**src/rtl/dram_acc_pkg.sv**
```systemverilog
// Shared encodings for the byte-path DRAM access controller (dram_access_ctrl).
// Optional build macro DRAM_ACC_MISALIGN_EN is consumed by dram_acc_lane.
package dram_acc_pkg;

   localparam logic [1:0] SIZE_BYTE    = 2'b00;
   localparam logic [1:0] SIZE_HALF    = 2'b01;
   localparam logic [1:0] SIZE_WORD    = 2'b10;
   localparam logic [1:0] SIZE_ILLEGAL = 2'b11;

   // The DRAM data select value that routes its byte read/write path.
   localparam logic [1:0] MEM_SEL_BYTE = 2'b10;

   typedef enum logic [1:0] {
      IDLE = 2'b00,
      XFER = 2'b01,
      RESP = 2'b10
   } state_e;

endpackage

```
**src/rtl/dram_acc_lane.sv**
```systemverilog
// Byte-count decode, legality check and load extension for dram_access_ctrl.
// Define DRAM_ACC_MISALIGN_EN to allow misaligned halves/words (sequenced byte by byte).
module dram_acc_lane
   import dram_acc_pkg::*;
(
   input  logic [1:0]  size_i,
   input  logic [1:0]  addr_lo_i,
   input  logic        unsigned_i,
   input  logic [31:0] raw_i,
   output logic [2:0]  nbytes_o,
   output logic        err_o,
   output logic [31:0] ext_o
);

`ifdef DRAM_ACC_MISALIGN_EN
   localparam bit ALLOW_MISALIGN = 1'b1;
`else
   localparam bit ALLOW_MISALIGN = 1'b0;
`endif

   logic misaligned;

   // raw_i holds the loaded bytes right-aligned, lowest address in the most significant loaded byte.
   always_comb begin
      nbytes_o   = 3'd0;
      misaligned = 1'b0;
      ext_o      = raw_i;
      case (size_i)
         SIZE_BYTE: begin
            nbytes_o = 3'd1;
            ext_o    = {{24{raw_i[7] & ~unsigned_i}}, raw_i[7:0]};
         end
         SIZE_HALF: begin
            nbytes_o   = 3'd2;
            misaligned = addr_lo_i[0];
            ext_o      = {{16{raw_i[15] & ~unsigned_i}}, raw_i[15:0]};
         end
         SIZE_WORD: begin
            nbytes_o   = 3'd4;
            misaligned = |addr_lo_i;
            ext_o      = raw_i;
         end
         default: begin
            nbytes_o = 3'd0;
         end
      endcase
      err_o = (size_i == SIZE_ILLEGAL) || (misaligned && !ALLOW_MISALIGN);
   end

endmodule

```
**src/rtl/dram_access_ctrl.sv**
```systemverilog
// Core-side load/store sequencer issuing one DRAM byte access per cycle, big-endian.
// Build option DRAM_ACC_MISALIGN_EN (see dram_acc_lane) makes misaligned accesses legal.
module dram_access_ctrl
   import dram_acc_pkg::*;
#(
   parameter int ADDR_W = 10
)
(
   input  logic              clk_i,
   input  logic              rst_i,
   input  logic              req_valid_i,
   output logic              req_ready_o,
   input  logic              req_we_i,
   input  logic [1:0]        req_size_i,
   input  logic              req_unsigned_i,
   input  logic [ADDR_W-1:0] req_addr_i,
   input  logic [31:0]       req_wdata_i,
   output logic              rsp_valid_o,
   output logic [31:0]       rsp_rdata_o,
   output logic              rsp_err_o,
   output logic [ADDR_W-1:0] mem_addr_o,
   output logic [1:0]        mem_sel_o,
   output logic              mem_we_o,
   output logic [7:0]        mem_wdata_o,
   input  logic [7:0]        mem_rdata_i
);

   state_e            state_q, state_d;
   logic [2:0]        cnt_q, cnt_d;
   logic [ADDR_W-1:0] addr_q, addr_d;
   logic [31:0]       wdata_q, wdata_d;
   logic [31:0]       data_q, data_d;
   logic [1:0]        size_q, size_d;
   logic              we_q, we_d;
   logic              uns_q, uns_d;
   logic              err_q, err_d;

   logic [1:0]        laneSize;
   logic [1:0]        laneAddrLo;
   logic [2:0]        nbytes;
   logic              laneErr;
   logic [31:0]       laneExt;
   logic              issue;

   // In IDLE the lane judges the incoming request; afterwards it serves the latched one.
   assign laneSize   = (state_q == IDLE) ? req_size_i      : size_q;
   assign laneAddrLo = (state_q == IDLE) ? req_addr_i[1:0] : addr_q[1:0];

   dram_acc_lane u_lane (
      .size_i     (laneSize),
      .addr_lo_i  (laneAddrLo),
      .unsigned_i (uns_q),
      .raw_i      (data_q),
      .nbytes_o   (nbytes),
      .err_o      (laneErr),
      .ext_o      (laneExt)
   );

   assign issue = (state_q == XFER) && (cnt_q < nbytes);

   always_ff @(posedge clk_i) begin
      if (rst_i) begin
         state_q <= IDLE;
         cnt_q   <= 3'd0;
         addr_q  <= '0;
         wdata_q <= 32'd0;
         data_q  <= 32'd0;
         size_q  <= SIZE_BYTE;
         we_q    <= 1'b0;
         uns_q   <= 1'b0;
         err_q   <= 1'b0;
      end else begin
         state_q <= state_d;
         cnt_q   <= cnt_d;
         addr_q  <= addr_d;
         wdata_q <= wdata_d;
         data_q  <= data_d;
         size_q  <= size_d;
         we_q    <= we_d;
         uns_q   <= uns_d;
         err_q   <= err_d;
      end
   end

   // cnt_q walks the issue index; loads stay one extra cycle (cnt_q == nbytes) to catch the last byte.
   always_comb begin
      state_d = state_q;
      cnt_d   = cnt_q;
      addr_d  = addr_q;
      wdata_d = wdata_q;
      data_d  = data_q;
      size_d  = size_q;
      we_d    = we_q;
      uns_d   = uns_q;
      err_d   = err_q;
      case (state_q)
         IDLE: begin
            if (req_valid_i) begin
               size_d = req_size_i;
               we_d   = req_we_i;
               uns_d  = req_unsigned_i;
               err_d  = laneErr;
               cnt_d  = 3'd0;
               data_d = 32'd0;
               if (laneErr) begin
                  state_d = RESP;
               end else begin
                  addr_d = req_addr_i;
                  case (req_size_i)
                     SIZE_BYTE: wdata_d = {req_wdata_i[7:0], 24'd0};
                     SIZE_HALF: wdata_d = {req_wdata_i[15:0], 16'd0};
                     default:   wdata_d = req_wdata_i;
                  endcase
                  state_d = XFER;
               end
            end
         end
         XFER: begin
            if (!we_q && (cnt_q != 3'd0)) begin
               data_d = {data_q[23:0], mem_rdata_i};
            end
            if (issue) begin
               wdata_d = {wdata_q[23:0], 8'd0};
               if ((cnt_q + 3'd1) < nbytes) begin
                  addr_d = addr_q + ADDR_W'(1);
               end
            end
            if (we_q ? (cnt_q == (nbytes - 3'd1)) : (cnt_q == nbytes)) begin
               state_d = RESP;
            end
            cnt_d = cnt_q + 3'd1;
         end
         RESP: begin
            state_d = IDLE;
         end
         default: begin
            state_d = IDLE;
         end
      endcase
   end

   // Reset gates the handshake and DRAM strobe so nothing is accepted or written while it is held.
   always_comb begin
      req_ready_o = !rst_i && (state_q == IDLE);
      rsp_valid_o = !rst_i && (state_q == RESP);
      rsp_err_o   = rsp_valid_o && err_q;
      rsp_rdata_o = (rsp_valid_o && !err_q && !we_q) ? laneExt : 32'd0;
      mem_we_o    = !rst_i && issue && we_q;
      mem_wdata_o = mem_we_o ? wdata_q[31:24] : 8'd0;
      mem_addr_o  = addr_q;
      mem_sel_o   = MEM_SEL_BYTE;
   end

endmodule

```
**config.mk**
```make
export PLATFORM = asap7
export DESIGN_NAME = dram_access_ctrl
export DESIGN_NICKNAME = d
export VERILOG_FILES = /design/src/rtl/dram_acc_pkg.sv /design/src/rtl/dram_acc_lane.sv /design/src/rtl/dram_access_ctrl.sv
export SDC_FILE = /design/constraint.sdc
export NUM_CORES = 1
export LEC_CHECK = 0
export BUFFER_PORTS_ARGS = -buffer_cell BUFx2_ASAP7_75t_R
export CAP_MARGIN = 10
export CORE_UTILIZATION = 50
export CORNER = BC
export CTS_BUF_LIST = BUFx8_ASAP7_75t_R
export CTS_CLUSTER_SIZE = 30
export DETAILED_ROUTE_END_ITERATION = 7
export PLACE_DENSITY = 0.74
export SLEW_MARGIN = 0
export SYNTH_ARGS = -nofsm -noshare
export SYNTH_HDL_FRONTEND = slang
export SYNTH_SLANG_ARGS = --single-unit
```
**constraint.sdc**
```tcl
# times in ps, capacitances in fF
create_clock -name clk_i -period 310 [get_ports clk_i]
set_input_delay 15.5 -clock clk_i [delete_from_list [all_inputs] [get_ports clk_i]]
set_output_delay 15.5 -clock clk_i [all_outputs]
set_load 1 [all_outputs]
```
======== Word-level counts from Yosys, hierarchy flattened ========
Index checks and enable logic that the tools add are counted.
cells by class
  eq/ne operators ......................... 14
  $lt $le $gt $ge ......................... 2
  reductions and logical operators ........ 25
  muxes and demuxes ....................... 27
  shift-type cells ........................ 0
  bitwise operators ....................... 3
  add/subtract/negate cells ............... 3
  $mul .................................... 0
  divide/modulo/power cells ............... 0
operator list
  cell                   number
  $pmux 32 s2            4
  $mux 32                6
  $mux 10                4
  $pmux 10 s2            1
  $add 10x1->10 const B  1
  $mux 2                 5
  $logic_and 1x1->1      9
  $pmux 3 s3             1
  $mux 8                 1
  $eq 2x1->1 const B     3
  $eq 2x2->1 const B     3
  $eq 3x3->1             2
  $logic_not 2->1        3
  $lt 3x3->1             2
  $ne 2x1->1 const B     3
  $ne 2x2->1 const B     3
  $pmux 3 s2             1
  $reduce_and 2->1       3
  $reduce_and 5->1       1
  $pmux 2 s2             1
  $reduce_and 4->1       1
  $add 3x1->3 const B    1
  $logic_not 1->1        3
  $mux 3                 1
  10 further kinds       11
storage, ports and cells
  memories ................................ 0
  word-level logic and storage cells ...... 83
  memory bits (writable) .................. 0
  flip-flop bits (word level) ............. 84
  bits in latches ......................... 0
  ROM bits ................................ 0
  input bits .............................. 57
  output and inout bits ................... 56

======== Logic depth before layout (Yosys ltp) ========
Gate-level depths: netlist (run 1).
  depth in word-level cells ............... 9
  gate-level depth with buffers ........... 11
  depth with buffers taken out ............ 7

======== Cells and area by module ========
Synthesis (run 1) repeated with hierarchy kept, for this count alone.
unflattened totals
  cells, all modules ...................... 666
  area, all modules ....................... 78.688 sq um
by module, submodules not included
  module            seq. area each (sq um)  area an instance (sq um)  cells an instance  times used
  dram_access_ctrl  24.494                  73.512                    616                1
  dram_acc_lane     0.000                   5.176                     50                 1

======== Worst setup path after synthesis (run 1) ========
OpenSTA, ideal clock, no wires.
  path kind ............................... flip-flop to flip-flop
  start ................................... register state_q[1]
  end ..................................... register wdata_q[16]
  slack ................................... 75.2 ps
  stages on the path, launching flop included .. 11
  library setup time ...................... 10.1 ps
  period minus slack after synthesis ...... 234.8 ps
  path buffers ............................ 3
  required time ........................... 299.9 ps
  arrival time ............................ 224.7 ps
  path through ............................ DFFHQNx1 BUFx6f AND2x4 BUFx6f NAND2x1 AO32x1 AOI21x1 OR2x6 BUFx12f AO21x1 OA211x2
on the way
  word-level cells in the longest chain between the ends .. 8
  elaborated cells between the ends (all ways) .. 20
  those cells by class .................... 1 x order compare; 7 x eq/ne; 5 x mux; 7 x reduce/logical
ends and longest elaborated chain
  element                             RTL line                                                                RTL
  start: declaration                  dram_access_ctrl.sv:28                                                  state_e state_q, state_d;
  start signal: assignment            dram_access_ctrl.sv:73                                                  state_q <= state_d;
  $logic_not 2->1                     dram_access_ctrl.sv:46, dram_access_ctrl.sv:47, dram_access_ctrl.sv:96
  $mux 2                              dram_access_ctrl.sv:46                                                  assign laneSize = (state_q == IDLE) ? req_size_i : size_q;
  $eq 2x2->1 (tied with other cells)  dram_acc_lane.sv:28                                                     case (size_i)
  $pmux 3 s3                          dram_acc_lane.sv:28
  $lt 3x3->1                          dram_access_ctrl.sv:59                                                  assign issue = (state_q == XFER) && (cnt_q < nbytes);
  $logic_and 1x1->1                   dram_access_ctrl.sv:59
  $ne 2x2->1 (no source line)         --
  $reduce_and 4->1 (no source line)   --
  end signal: assignment              dram_access_ctrl.sv:76                                                  wdata_q <= wdata_d;
  end: declaration                    dram_access_ctrl.sv:31                                                  logic [31:0] wdata_q, wdata_d;
Parallel ways exist; a longest one is shown, timed or not.
A chain may end at the register's enable or synchronous reset.

======== Worst setup path in the final report (run 1) ========
  start ................................... register state_q[1]
  end ..................................... output mem_wdata_o[5]
on the way
  word-level cells in the longest chain between the ends .. 9
  elaborated cells between the ends (all ways) .. 12
  those cells by class .................... 1 x order compare; 3 x eq/ne; 3 x mux; 5 x reduce/logical
ends and longest elaborated chain
  element                             RTL line                 RTL
  $logic_not 2->1                     dram_access_ctrl.sv:46
  $mux 2                              dram_access_ctrl.sv:46
  $eq 2x2->1 (tied with other cells)  dram_acc_lane.sv:28
  $pmux 3 s3                          dram_acc_lane.sv:28
  $lt 3x3->1                          dram_access_ctrl.sv:59
  $logic_and 1x1->1 (*)               dram_access_ctrl.sv:59
  $logic_and 1x1->1 (*) (2 in a row)  dram_access_ctrl.sv:148  mem_we_o = !rst_i && issue && we_q;
  $mux 8 (*)                          dram_access_ctrl.sv:149  mem_wdata_o = mem_we_o ? wdata_q[31:24] : 8'd0;
  end: declaration                    dram_access_ctrl.sv:24   output logic [7:0] mem_wdata_o,
Every way passes the cells marked *; elsewhere a longest branch is shown, timed or not.

==> impl_results.rst, run 1 <==
.. list-table::
   :header-rows: 1

   * - Metric
     - Value
   * - Final clock skew
     - 2.62 ps
   * - Number of buffers added on ports
     - 110
   * - Startpoint type of the worst setup path
     - register
   * - Number of distinct library cells after synthesis
     - 36
   * - Total of endpoints with negative setup slack in the final report
     - 0
   * - Dominant register cell in the synthesized netlist
     - DFFHQNx1_ASAP7_75t_R
   * - Cell taking the most area after synthesis
     - DFFHQNx1_ASAP7_75t_R
   * - Synthesized netlist cell count
     - 639
   * - Combinational power share
     - 55.2%
   * - Share of total power in the clock network
     - 14.2%
   * - Highest Clock Rate
     - 3380 MHz
   * - Cell breakdown of the critical path
     - AND2x4 > NAND2x1 > AO32x1 > NAND2x1 > OR5x2 > NOR2x1 > BUFx2
   * - Core box area
     - 150 µm²
   * - Time the worst path needs with I/O delays and setup
     - 296 ps
   * - Total power divided by cell area
     - 25100 nW/µm²
   * - Reported net switching power
     - 0.000925 W
   * - Clock H-tree levels
     - 3
   * - Leakage power of the design
     - 53.0 nW
   * - Final WS setup
     - 13.7 ps
   * - Pin count of the biggest net entering global routing
     - 41
   * - Total Routing Usage GR
     - 10.1%
   * - Length in cells of the worst reg-to-reg path
     - 7
   * - Gpl congestion
     - 0.636
   * - Filler-free cell count of the finished design
     - 823
   * - Proportion of total power due to net switching
     - 42.1%
   * - Hold Path Cell Cnt
     - 3
   * - Worst min-delay path category
     - in2reg
   * - Internal power
     - 0.00127 W
   * - Portion of the post-synthesis area used by sequential elements
     - 31.8%
   * - Unrepaired setup endpoints after global routing
     - no
   * - Relative slew slack
     - 61.3%
   * - Area of the mapped netlist
     - 77.1 µm²
   * - Via count
     - 6129
   * - Max FO, Critical Path
     - 11
   * - Highest-count cells in the layout ignoring fill and taps
     - BUFx2_ASAP7_75t_R, DFFHQNx1_ASAP7_75t_R, NOR2x1_ASAP7_75t_R
   * - Final setup TNS
     - 0 ps
   * - Share of the synthesized area in the top cell type
     - 31.8%
   * - DRC Markers
     - 0
   * - Placed wire-length estimate
     - 1230 µm
   * - Worst setup path category
     - reg2out
   * - Wire length of the first global-routing pass
     - 2750 µm
   * - Standard cell area after detailed placement
     - 83.9 µm²
   * - Share of final-layout standard cells stronger than drive strength 1
     - 42.2%
   * - Leftover overflow at the end of global routing
     - 0
   * - DR WL/cell
     - 2.10 µm
   * - Initial Util
     - 51.3%
   * - Area growth from synthesis to layout
     - 13.5%
   * - Yosys warning count
     - 1
   * - Worst-Skew Late Latency
     - 42 ps
   * - Hold WS
     - 1.70 ps
   * - Final Routed Wirelength
     - 1730 µm
   * - Data arrival time of the critical path
     - 281 ps
   * - Final Slew Violations
     - 0
   * - Via count of the first global-routing pass
     - 5595
   * - Number of failing hold endpoints at the final stage
     - 0
   * - Post-Syn Nets
     - 696
   * - Most frequent standard cell in the layout excluding fill and tap cells
     - BUFx2_ASAP7_75t_R
   * - Starting DRT DRC Count
     - 174
   * - Die Outline Area
     - 208 µm²
   * - Cell at the root of the clock tree
     - BUFx8_ASAP7_75t_R
   * - Overall die width
     - 14.4 µm
   * - Detail Route Antenna Nets
     - 0
   * - TritonCTS clock tree
     - built
   * - Slowest cell on the critical path
     - DFFHQNx2_ASAP7_75t_R
   * - Average cell area after synthesis
     - 0.121 µm²
   * - Placed cell count
     - 791
   * - Clock buffer count from CTS
     - 9
   * - Rows
     - 45
   * - Kind of end point of the critical path
     - output port
   * - Die height
     - 14.4 µm
   * - Maximum VDD drop
     - 7.21 mV
   * - Post-layout nets
     - 786
   * - Ys async rst share
     - 0%
   * - Worst setup slack before clock tree synthesis
     - -7.37 ps
   * - Crit path required time
     - 295 ps
   * - Maximum Capacitance Violations
     - 0
   * - Peak per-stage delay on the critical path
     - 60 ps
   * - CTS clock-pin slew for the worst setup and hold paths
     - 12 ps
   * - Clock tree sinks
     - 84
   * - ANT cells
     - 0
   * - Worst Tran Pin Value
     - 124 ps
   * - Run status
     - finished clean
   * - Seq pwr share
     - 30.7%
   * - Most used cell along the critical path
     - NAND2x1_ASAP7_75t_R
   * - Total of flip-flops plus latches after synthesis
     - 84
   * - Final instance area
     - 87.5 µm²
   * - I/O pin total
     - 113
   * - Via density per instance
     - 7.45
   * - Part of the cycle the worst path needs
     - 95.6%
   * - Synth area leaders
     - DFFHQNx1_ASAP7_75t_R, NOR2x1_ASAP7_75t_R, OA21x2_ASAP7_75t_R, OA211x2_ASAP7_75t_R, BUFx2_ASAP7_75t_R
   * - Buffer depth of the longest clock path
     - 2
   * - Detailed-router iteration count before antenna repair
     - 4
[per-layer routing]
metal | track usage, % | up-vias | share of wire [%] | wire length (µm)
M3 | 19.0 | 372 | 48 | 828
M5 | 3.97 | 2 | 4.1 | 71
M4 | 2.54 | 76 | 9.1 | 158
M1 | - | 2393 | - | -
M2 | 23.9 | 3286 | 39 | 672
M6 | 0 | 0 | 0 | 0
M7 | 0 | - | 0 | 0
[kinds of logic after synthesis]
kind of cell              share of synthesized area [%]
other                                             0.114
and+or+nand+nor                                    25.8
AOI/OAI and AO/OA                                  31.5
DFF                                                31.8
xor gates and xnor gates                          0.832
buffers and inverters                              9.89
[critical path: cells and delay by family, from the launching register on]
kind | cells | cell delay (ps)
and+or+nand+nor | 5 | 127
DFF | 1 | 60
AOI/OAI and AO/OA | 1 | 31
buffers and inverters | 1 | 16
[metrics by stage]
| stage | total power (W) | util [%] |
|---|---|---|
| after floorplan | 0.00183 | - |
| after global placement | 0.00186 | 55.8 |
| after detailed placement | 0.00187 | 55.8 |
| after CTS | 0.00218 | 58.1 |
| after global routing | 0.00227 | 58.2 |
| final | 0.00220 | 58.2 |
[state kept, by name, summed over array words and instances (netlist names)]
name	flops
state_q	2
wdata_q	32
err_q	1
we_q	1
cnt_q	3
data_q	32
uns_q	1
size_q	2
mem_addr_o	10
[power groups by stage]
stage / registers, W / logic [W] / clock network (W)
detailed placement: 0.000683 / 0.00119 / 0
finish: 0.000674 / 0.00121 / 0.000311
floorplan: 0.000662 / 0.00117 / 0
CTS: 0.000672 / 0.00120 / 0.000315
global placement: 0.000682 / 0.00118 / 0
global route: 0.000680 / 0.00126 / 0.000327
[timing repair]
item	in CTS	in global routing
hold buffers	15	1
pin swaps	0	1
setup buffers	0	0
endpoints found under the setup margin	43	27
gates cloned	0	1
endpoints found under the hold margin	15	1
resized for setup	2	4
[cell type report]
cell class | count | area, µm²
Fill cell | 778 | 62.8
Multi-Input combinational cell | 434 | 45.1
Sequential cell | 84 | 24.5
Timing Repair Buffer | 138 | 10.3
Inverter | 60 | 2.64
Tap cell | 90 | 2.62
Clock buffer | 11 | 1.92
Clock inverter | 4 | 0.292
Tie cell | 2 | 0.0875
[path summary, 6_finish.rpt]
| kind | start | to | slack [ps] |
|---|---|---|---|
| setup / recovery | state_q[1] | mem_wdata_o[5] | 14 |
| setup reg to reg | state_q[1] | wdata_q[6] | 21 |
| hold / removal | req_wdata_i[6] | wdata_q[6] | 2 |
| hold reg to reg | wdata_q[13] | wdata_q[13] | 42 |
[synth_stat cells, types with 8 or more instances]
cell and count:
OR3x1_ASAP7_75t_R 41, AO221x1_ASAP7_75t_R 18, NAND2x1_ASAP7_75t_R 29, OA211x2_ASAP7_75t_R 38
AND2x2_ASAP7_75t_R 15, NOR2x1_ASAP7_75t_R 78, OR2x2_ASAP7_75t_R 21, BUFx2_ASAP7_75t_R 51
AND3x1_ASAP7_75t_R 23, AO32x1_ASAP7_75t_R 8, INVx1_ASAP7_75t_R 60, AND4x1_ASAP7_75t_R 11
AOI21x1_ASAP7_75t_R 20, DFFHQNx1_ASAP7_75t_R 84, AOI211x1_ASAP7_75t_R 18, OA21x2_ASAP7_75t_R 66
AO21x1_ASAP7_75t_R 26
Power figures use the tool's default switching activity.
==> run 2: changes to the inputs <==
--- a/config.mk
+++ b/config.mk
@@ -7,12 +7,14 @@
 export LEC_CHECK = 0
 export BUFFER_PORTS_ARGS = -buffer_cell BUFx2_ASAP7_75t_R
 export CAP_MARGIN = 10
-export CORE_UTILIZATION = 50
+export CELL_PAD_IN_SITES_DETAIL_PLACEMENT = 1
+export CELL_PAD_IN_SITES_GLOBAL_PLACEMENT = 1
+export CORE_UTILIZATION = 45
 export CORNER = BC
 export CTS_BUF_LIST = BUFx8_ASAP7_75t_R
 export CTS_CLUSTER_SIZE = 30
 export DETAILED_ROUTE_END_ITERATION = 7
-export PLACE_DENSITY = 0.74
+export PLACE_DENSITY_LB_ADDON = 0.2
 export SLEW_MARGIN = 0
 export SYNTH_ARGS = -nofsm -noshare
 export SYNTH_HDL_FRONTEND = slang
==> impl_results.rst, run 2 (synthesized netlist as in run 1, its figures left out) <==
.. list-table::
   :header-rows: 1

   * - Metric
     - Value
   * - Share of final-layout standard cells stronger than drive strength 1
     - 41.7% (-0.49 points)
   * - CTS clock-pin slew for the worst setup and hold paths
     - 14 ps (+2 ps)
   * - Number of filler instances in the final layout
     - 1200 (+54%)
   * - Rows
     - 48 (+6.7%)
   * - Overall die width
     - 15.1 µm (+4.7%)
   * - Most frequent standard cell in the layout excluding fill and tap cells
     - BUFx2_ASAP7_75t_R
   * - Final instance area
     - 87.4 µm² (-0.10%)
   * - Worst min-delay path category
     - in2reg
   * - Worst Tran Pin Value
     - 121 ps (-2.87 ps)
   * - Highest-count cells in the layout ignoring fill and taps
     - BUFx2_ASAP7_75t_R, DFFHQNx1_ASAP7_75t_R, NOR2x1_ASAP7_75t_R
   * - Standard cell area after detailed placement
     - 84.2 µm² (+0.42%)
   * - Clock buffer count from CTS
     - 9 (unchanged)
   * - Post-layout nets
     - 784 (-0.25%)
   * - Gpl congestion
     - 0.566 (-11%)
   * - Max FO, Critical Path
     - 40 (+29)
   * - M4 layer wire length in the routed design
     - 151 µm (-4.4%)
   * - Hold WS
     - 0.805 ps (-0.895 ps)
   * - Part of the cycle the worst path needs
     - 97.3% (+1.7 points)
   * - Data arrival time of the critical path
     - 331 ps (+50 ps)
   * - Clock H-tree levels
     - 3 (unchanged)
   * - DR WL/cell
     - 2.23 µm (+5.9%)
   * - Start point of the worst min-delay path
     - req_wdata_i[2]
   * - Kind of end point of the critical path
     - register
   * - Final WS setup
     - 8.35 ps (-5.39 ps)
   * - Detailed-router iteration count before antenna repair
     - 6 (+2)
   * - M2 wire length
     - 712 µm (+6.0%)
   * - Relative slew slack
     - 62.2% (+0.90 points)
   * - Die Outline Area
     - 228 µm² (+9.5%)
   * - Initial Util
     - 45.7% (-5.6 points)
   * - Final clock skew
     - 3.09 ps (+0.466 ps)
   * - Worst setup slack before clock tree synthesis
     - -8.71 ps (-1.34 ps)
   * - Worst setup path category
     - reg2reg
   * - Starting DRT DRC Count
     - 244 (+40%)
   * - Via density per instance
     - 7.26 (-2.5%)
   * - Core box area
     - 169 µm² (+12%)
   * - I/O pin total
     - 113 (unchanged)
   * - Run status
     - finished clean
   * - Crit path required time
     - 339 ps (+45 ps)
   * - ANT cells
     - 0 (unchanged)
   * - Critical Path Start
     - state_q[1]
   * - Pin count of the biggest net entering global routing
     - 41 (unchanged)
   * - Detail Route Antenna Nets
     - 0 (unchanged)
   * - Source of the worst register-to-register timing path
     - state_q[1]
   * - Startpoint type of the worst setup path
     - register
   * - Time the worst path needs with I/O delays and setup
     - 302 ps (+5.39 ps)
   * - TritonCTS clock tree
     - built
   * - Die height
     - 15.1 µm (+4.7%)
   * - Total of endpoints with negative setup slack in the final report
     - 0 (unchanged)
   * - Leftover overflow at the end of global routing
     - 0 (unchanged)
   * - Placed wire-length estimate
     - 1340 µm (+8.2%)
   * - Maximum Capacitance Violations
     - 0 (unchanged)
   * - Via count
     - 6012 (-1.9%)
   * - Via count of the first global-routing pass
     - 5944 (+6.2%)
   * - Clock tree sinks
     - 84 (unchanged)
   * - DR WL M3
     - 928 µm (+12%)
   * - Number of buffers added on ports
     - 110 (unchanged)
   * - Final Slew Violations
     - 0 (unchanged)
   * - Total Routing Usage GR
     - 9.83% (-0.29 points)
   * - Cell at the root of the clock tree
     - BUFx8_ASAP7_75t_R
   * - Buffer depth of the longest clock path
     - 2 (unchanged)
   * - Number of failing hold endpoints at the final stage
     - 0 (unchanged)
   * - Worst-Skew Late Latency
     - 42 ps (about the same)
   * - Wire length of the first global-routing pass
     - 2920 µm (+6.0%)
   * - Area growth from synthesis to layout
     - 13.4%
   * - Highest Clock Rate
     - 3320 MHz (-1.8%)
   * - DRC Markers
     - 0 (unchanged)
   * - Final Routed Wirelength
     - 1840 µm (+6.5%)
   * - Top Metal Used
     - M5
   * - Maximum VDD drop
     - 6.38 mV (-12%)
   * - Total power divided by cell area
     - 25200 nW/µm² (+0.43%)
   * - Leakage power of the design
     - 52.7 nW (-0.57%)
   * - Unrepaired setup endpoints after global routing
     - no
run 2: cell types whose count changed in the layout (fill, tap and decap cells not counted):
| cell | before | now |
|---|---|---|
| BUFx2_ASAP7_75t_R | 126 | 121 |
| BUFx3_ASAP7_75t_R | 11 | 15 |
| BUFx8_ASAP7_75t_R | 11 | 9 |
| DFFHQNx1_ASAP7_75t_R | 82 | 83 |
| DFFHQNx2_ASAP7_75t_R | 2 | 1 |
| INVx1_ASAP7_75t_R | 59 | 61 |
| INVx2_ASAP7_75t_R | 2 | 1 |
| INVx3_ASAP7_75t_R | 2 | 3 |
| INVx6_ASAP7_75t_R | 0 | 1 |
| NOR2x1_ASAP7_75t_R | 79 | 78 |
| OR3x1_ASAP7_75t_R | 40 | 41 |
| OR3x2_ASAP7_75t_R | 1 | 0 |
run 2: stage by stage:
stage / total power, W / util (%) / TNS, ps / std cells
final: 0.00221 / 51.8 / 0 / 828
after global placement: 0.00188 / 49.9 / -14.6 / 799
after CTS: 0.00220 / 51.7 / 0 / 826
after global routing: 0.00228 / 51.8 / 0 / 828
after detailed placement: 0.00189 / 49.9 / -116 / 799
after floorplan: 0.00183 / - / 0 / 639
run 2: power by group:
| group | switching (W) | total [W] | internal (W) |
|---|---|---|---|
| combinational | 0.000693 | 0.00123 | 0.000539 |
| sequential | 0.0000904 | 0.000673 | 0.000582 |
| clock | 0.000158 | 0.000301 | 0.000143 |
| total | 0.000942 | 0.00221 | 0.00126 |
run 2: per-layer routing:
metal	vias to the layer above	track usage, %
M7	-	0
M6	0	0
M5	0	2.70
M4	58	2.56
M3	331	20.6
M2	3234	21.7
M1	2389	-
run 2: path summary, 6_finish.rpt:
| check | cells past startpoint | end | slack [ps] |
|---|---|---|---|
| worst max register to register | 7 | wdata_q[10] | 8 |
| worst max-delay path | 7 | wdata_q[10] | 8 |
| worst min-delay path | 3 | wdata_q[2] | 0.8 |
| worst min register to register | 1 | wdata_q[14] | 42 |
run 2: cell type report:
cell class | count | area (µm²) | share of cell area [%]
Tap cell | 96 | 2.80 | 3.20
Clock inverter | 7 | 0.525 | 0.601
Inverter | 60 | 2.62 | 3.00
Sequential cell | 84 | 24.5 | 28.0
Multi-Input combinational cell | 433 | 45.0 | 51.5
Clock buffer | 9 | 1.57 | 1.80
Timing Repair Buffer | 137 | 10.3 | 11.8
Tie cell | 2 | 0.0875 | 0.100
run 2: critical path, stage by stage, from the launching register on:
cell                  delay, ps
DFFHQNx2_ASAP7_75t_R         61
NAND2x2_ASAP7_75t_R          28
NAND2x1_ASAP7_75t_R          20
AO32x1_ASAP7_75t_R           33
AOI21x1_ASAP7_75t_R          23
NOR2x2_ASAP7_75t_R           47
OA211x2_ASAP7_75t_R          52
AOI211x1_ASAP7_75t_R         11
run 2: what timing repair did:
action                                  in CTS  in global routing
pin swaps                                    1                  1
resized for setup                            2                  1
hold endpoints to repair                    11                  0
setup buffers                                0                  2
hold buffers                                11                  0
endpoints found under the setup margin      47                 19
==> run 3: changes to the inputs <==
--- a/config.mk
+++ b/config.mk
@@ -5,7 +5,7 @@
 export SDC_FILE = /design/constraint.sdc
 export NUM_CORES = 1
 export LEC_CHECK = 0
-export BUFFER_PORTS_ARGS = -buffer_cell BUFx2_ASAP7_75t_R
+export BUFFER_PORTS_ARGS = -buffer_cell BUFx4_ASAP7_75t_R
 export CAP_MARGIN = 10
 export CELL_PAD_IN_SITES_DETAIL_PLACEMENT = 1
 export CELL_PAD_IN_SITES_GLOBAL_PLACEMENT = 1
@@ -14,6 +14,7 @@
 export CTS_BUF_LIST = BUFx8_ASAP7_75t_R
 export CTS_CLUSTER_SIZE = 30
 export DETAILED_ROUTE_END_ITERATION = 7
+export HOLD_SLACK_MARGIN = 8.0
 export PLACE_DENSITY_LB_ADDON = 0.2
 export SLEW_MARGIN = 0
 export SYNTH_ARGS = -nofsm -noshare
==> impl_results.rst, run 3 (synthesized netlist as in run 1, its figures left out) <==
.. list-table::
   :header-rows: 1

   * - Metric
     - Value
   * - Detail Route Antenna Nets
     - 0 (unchanged)
   * - Number of buffers added on ports
     - 110 (unchanged)
   * - Cell at the root of the clock tree
     - BUFx8_ASAP7_75t_R
   * - Overall die width
     - 15.1 µm (unchanged)
   * - Leakage power of the design
     - 56.7 nW (+7.6%)
   * - DR WL/cell
     - 2.28 µm (+2.3%)
   * - Area occupied by multi-input gates
     - 45.1 µm² (+0.19%)
   * - Final core utilization
     - 54.0% (+2.2 points)
   * - DR WL M3
     - 943 µm (+1.6%)
   * - Pin count of the biggest net entering global routing
     - 41 (unchanged)
   * - Final Routed Wirelength
     - 1900 µm (+3.0%)
   * - Starting DRT DRC Count
     - 220 (-9.8%)
   * - Part of the cycle the worst path needs
     - 96.2% (-1.1 points)
   * - M4 layer wire length in the routed design
     - 144 µm (-4.6%)
   * - Placed wire-length estimate
     - 1330 µm (-0.31%)
   * - Area growth from synthesis to layout
     - 18.2%
   * - Detailed-router iteration count before antenna repair
     - 4 (-2)
   * - I/O pin total
     - 113 (unchanged)
   * - Worst Tran Pin Value
     - 137 ps (+16.1 ps)
   * - Number of failing hold endpoints at the final stage
     - 0 (unchanged)
   * - Clock buffer count from CTS
     - 9 (unchanged)
   * - M2 wire length
     - 758 µm (+6.5%)
   * - Final instance area
     - 91.1 µm² (+4.2%)
   * - Startpoint type of the worst setup path
     - register
   * - Data arrival time of the critical path
     - 283 ps (-48 ps)
   * - Post-layout nets
     - 790 (+0.77%)
   * - Max FO, Critical Path
     - 32 (-20%)
   * - Filler-free cell count of the finished design
     - 834 (+0.72%)
   * - Leftover overflow at the end of global routing
     - 0 (unchanged)
   * - Number of filler instances in the final layout
     - 1231 (+2.6%)
   * - Hold Path Cell Cnt
     - 3 (unchanged)
   * - Initial Util
     - 45.7% (unchanged)
   * - Maximum Capacitance Violations
     - 0 (unchanged)
   * - Most frequent standard cell in the layout excluding fill and tap cells
     - BUFx4_ASAP7_75t_R
   * - Final clock skew
     - 2.63 ps (-0.455 ps)
   * - Total power divided by cell area
     - 24600 nW/µm² (-2.5%)
   * - ANT cells
     - 0 (unchanged)
   * - Unrepaired setup endpoints after global routing
     - no
   * - Via density per instance
     - 7.36 (+1.4%)
   * - Worst-Skew Late Latency
     - 42 ps (about the same)
   * - Final WS setup
     - 11.8 ps (+3.44 ps)
   * - Length in cells of the worst reg-to-reg path
     - 8 (+1)
   * - Final Slew Violations
     - 0 (unchanged)
   * - Rows
     - 48 (unchanged)
   * - Buffer depth of the longest clock path
     - 2 (unchanged)
   * - Crit path required time
     - 295 ps (-45 ps)
   * - Highest Clock Rate
     - 3350 MHz (+1.2%)
   * - Maximum VDD drop
     - 5.85 mV (-8.3%)
   * - Gpl congestion
     - 0.597 (+5.6%)
   * - Placed cell count
     - 796 (-0.38%)
   * - Via count
     - 6139 (+2.1%)
   * - Clock H-tree levels
     - 3 (unchanged)
   * - Standard cell area after detailed placement
     - 87.1 µm² (+3.4%)
   * - Total Routing Usage GR
     - 10.2% (+0.35 points)
   * - Seq. cell area
     - 24.5 µm² (unchanged)
   * - Final setup TNS
     - 0 ps (unchanged)
   * - Total of endpoints with negative setup slack in the final report
     - 0 (unchanged)
   * - Clock tree sinks
     - 84 (unchanged)
   * - DRC Markers
     - 0 (unchanged)
   * - Die Outline Area
     - 228 µm² (unchanged)
   * - Number of setup buffers added after CTS
     - 0 (unchanged)
   * - TritonCTS clock tree
     - built
   * - Core box area
     - 169 µm² (unchanged)
   * - Kind of end point of the critical path
     - output port
   * - Via count of the first global-routing pass
     - 6059 (+1.9%)
   * - Worst setup slack before clock tree synthesis
     - 9.62 ps (+18.3 ps)
   * - Time the worst path needs with I/O delays and setup
     - 298 ps (-3.44 ps)
   * - Run status
     - finished clean
   * - Share of final-layout standard cells stronger than drive strength 1
     - 42.3% (+0.61 points)
   * - CTS clock-pin slew for the worst setup and hold paths
     - 14 ps (about the same)
   * - Die height
     - 15.1 µm (unchanged)
   * - Relative slew slack
     - 57.2% (-5.0 points)
   * - Worst min-delay path category
     - in2reg
   * - Highest-count cells in the layout ignoring fill and taps
     - BUFx4_ASAP7_75t_R, DFFHQNx1_ASAP7_75t_R, NOR2x1_ASAP7_75t_R
   * - Worst setup path category
     - reg2out
   * - Wire length of the first global-routing pass
     - 3020 µm (+3.4%)
## run 3: per-layer routing
layer	up-vias	part of all wire (%)	GRT usage, %
M2	3372	40	22.7
M1	2402	-	-
M7	-	0	0
M4	59	7.6	2.87
M6	0	0	0
M3	306	50	21.0
M5	0	2.8	2.77
## run 3: power breakdown
group / internal (W) / total [W] / switching [W]
Sequential: 0.000582 / 0.000670 / 0.0000871
Clock: 0.000156 / 0.000314 / 0.000158
Combinational: 0.000553 / 0.00126 / 0.000705
## run 3: metrics by stage
step                hold slack [ps]  total power, W
floorplan                      26.6         0.00183
CTS                            8.15         0.00223
global placement               41.6         0.00190
finish                         10.4         0.00224
detailed placement             41.7         0.00192
global route                   8.55         0.00231
## run 3: path summary, 6_finish.rpt
check	start	end	slack (ps)
setup / recovery	state_q[0]	rsp_rdata_o[0]	12
hold / removal	req_unsigned_i	uns_q	10
setup reg to reg	state_q[1]	wdata_q[5]	23
hold reg to reg	wdata_q[28]	wdata_q[28]	42
## run 3: critical path, stage by stage (launching register included)
cell,delay (ps)
DFFHQNx2_ASAP7_75t_R,54
INVx2_ASAP7_75t_R,17
BUFx3_ASAP7_75t_R,22
OR3x1_ASAP7_75t_R,30
OR3x1_ASAP7_75t_R,23
BUFx4_ASAP7_75t_R,34
NOR2x1_ASAP7_75t_R,15
BUFx4_ASAP7_75t_R,21
## run 3: layout make-up
cell class	count	area share, %
timing repair buffer	142	15.1
clock inverter	6	0.512
tap	96	3.07
sequential	84	26.9
tie	2	0.0961
inverter	60	2.90
clock buffer	10	1.92
multi-input combinational	434	49.5
## run 3: repair_timing
item / CTS / global route
pin swaps: 0 / 1
cloned: 0 / 1
gates resized for setup: 1 / 4
endpoints found under the setup margin: 3 / 57
hold endpoints to repair: 30 / 1
hold buffers: 20 / 1
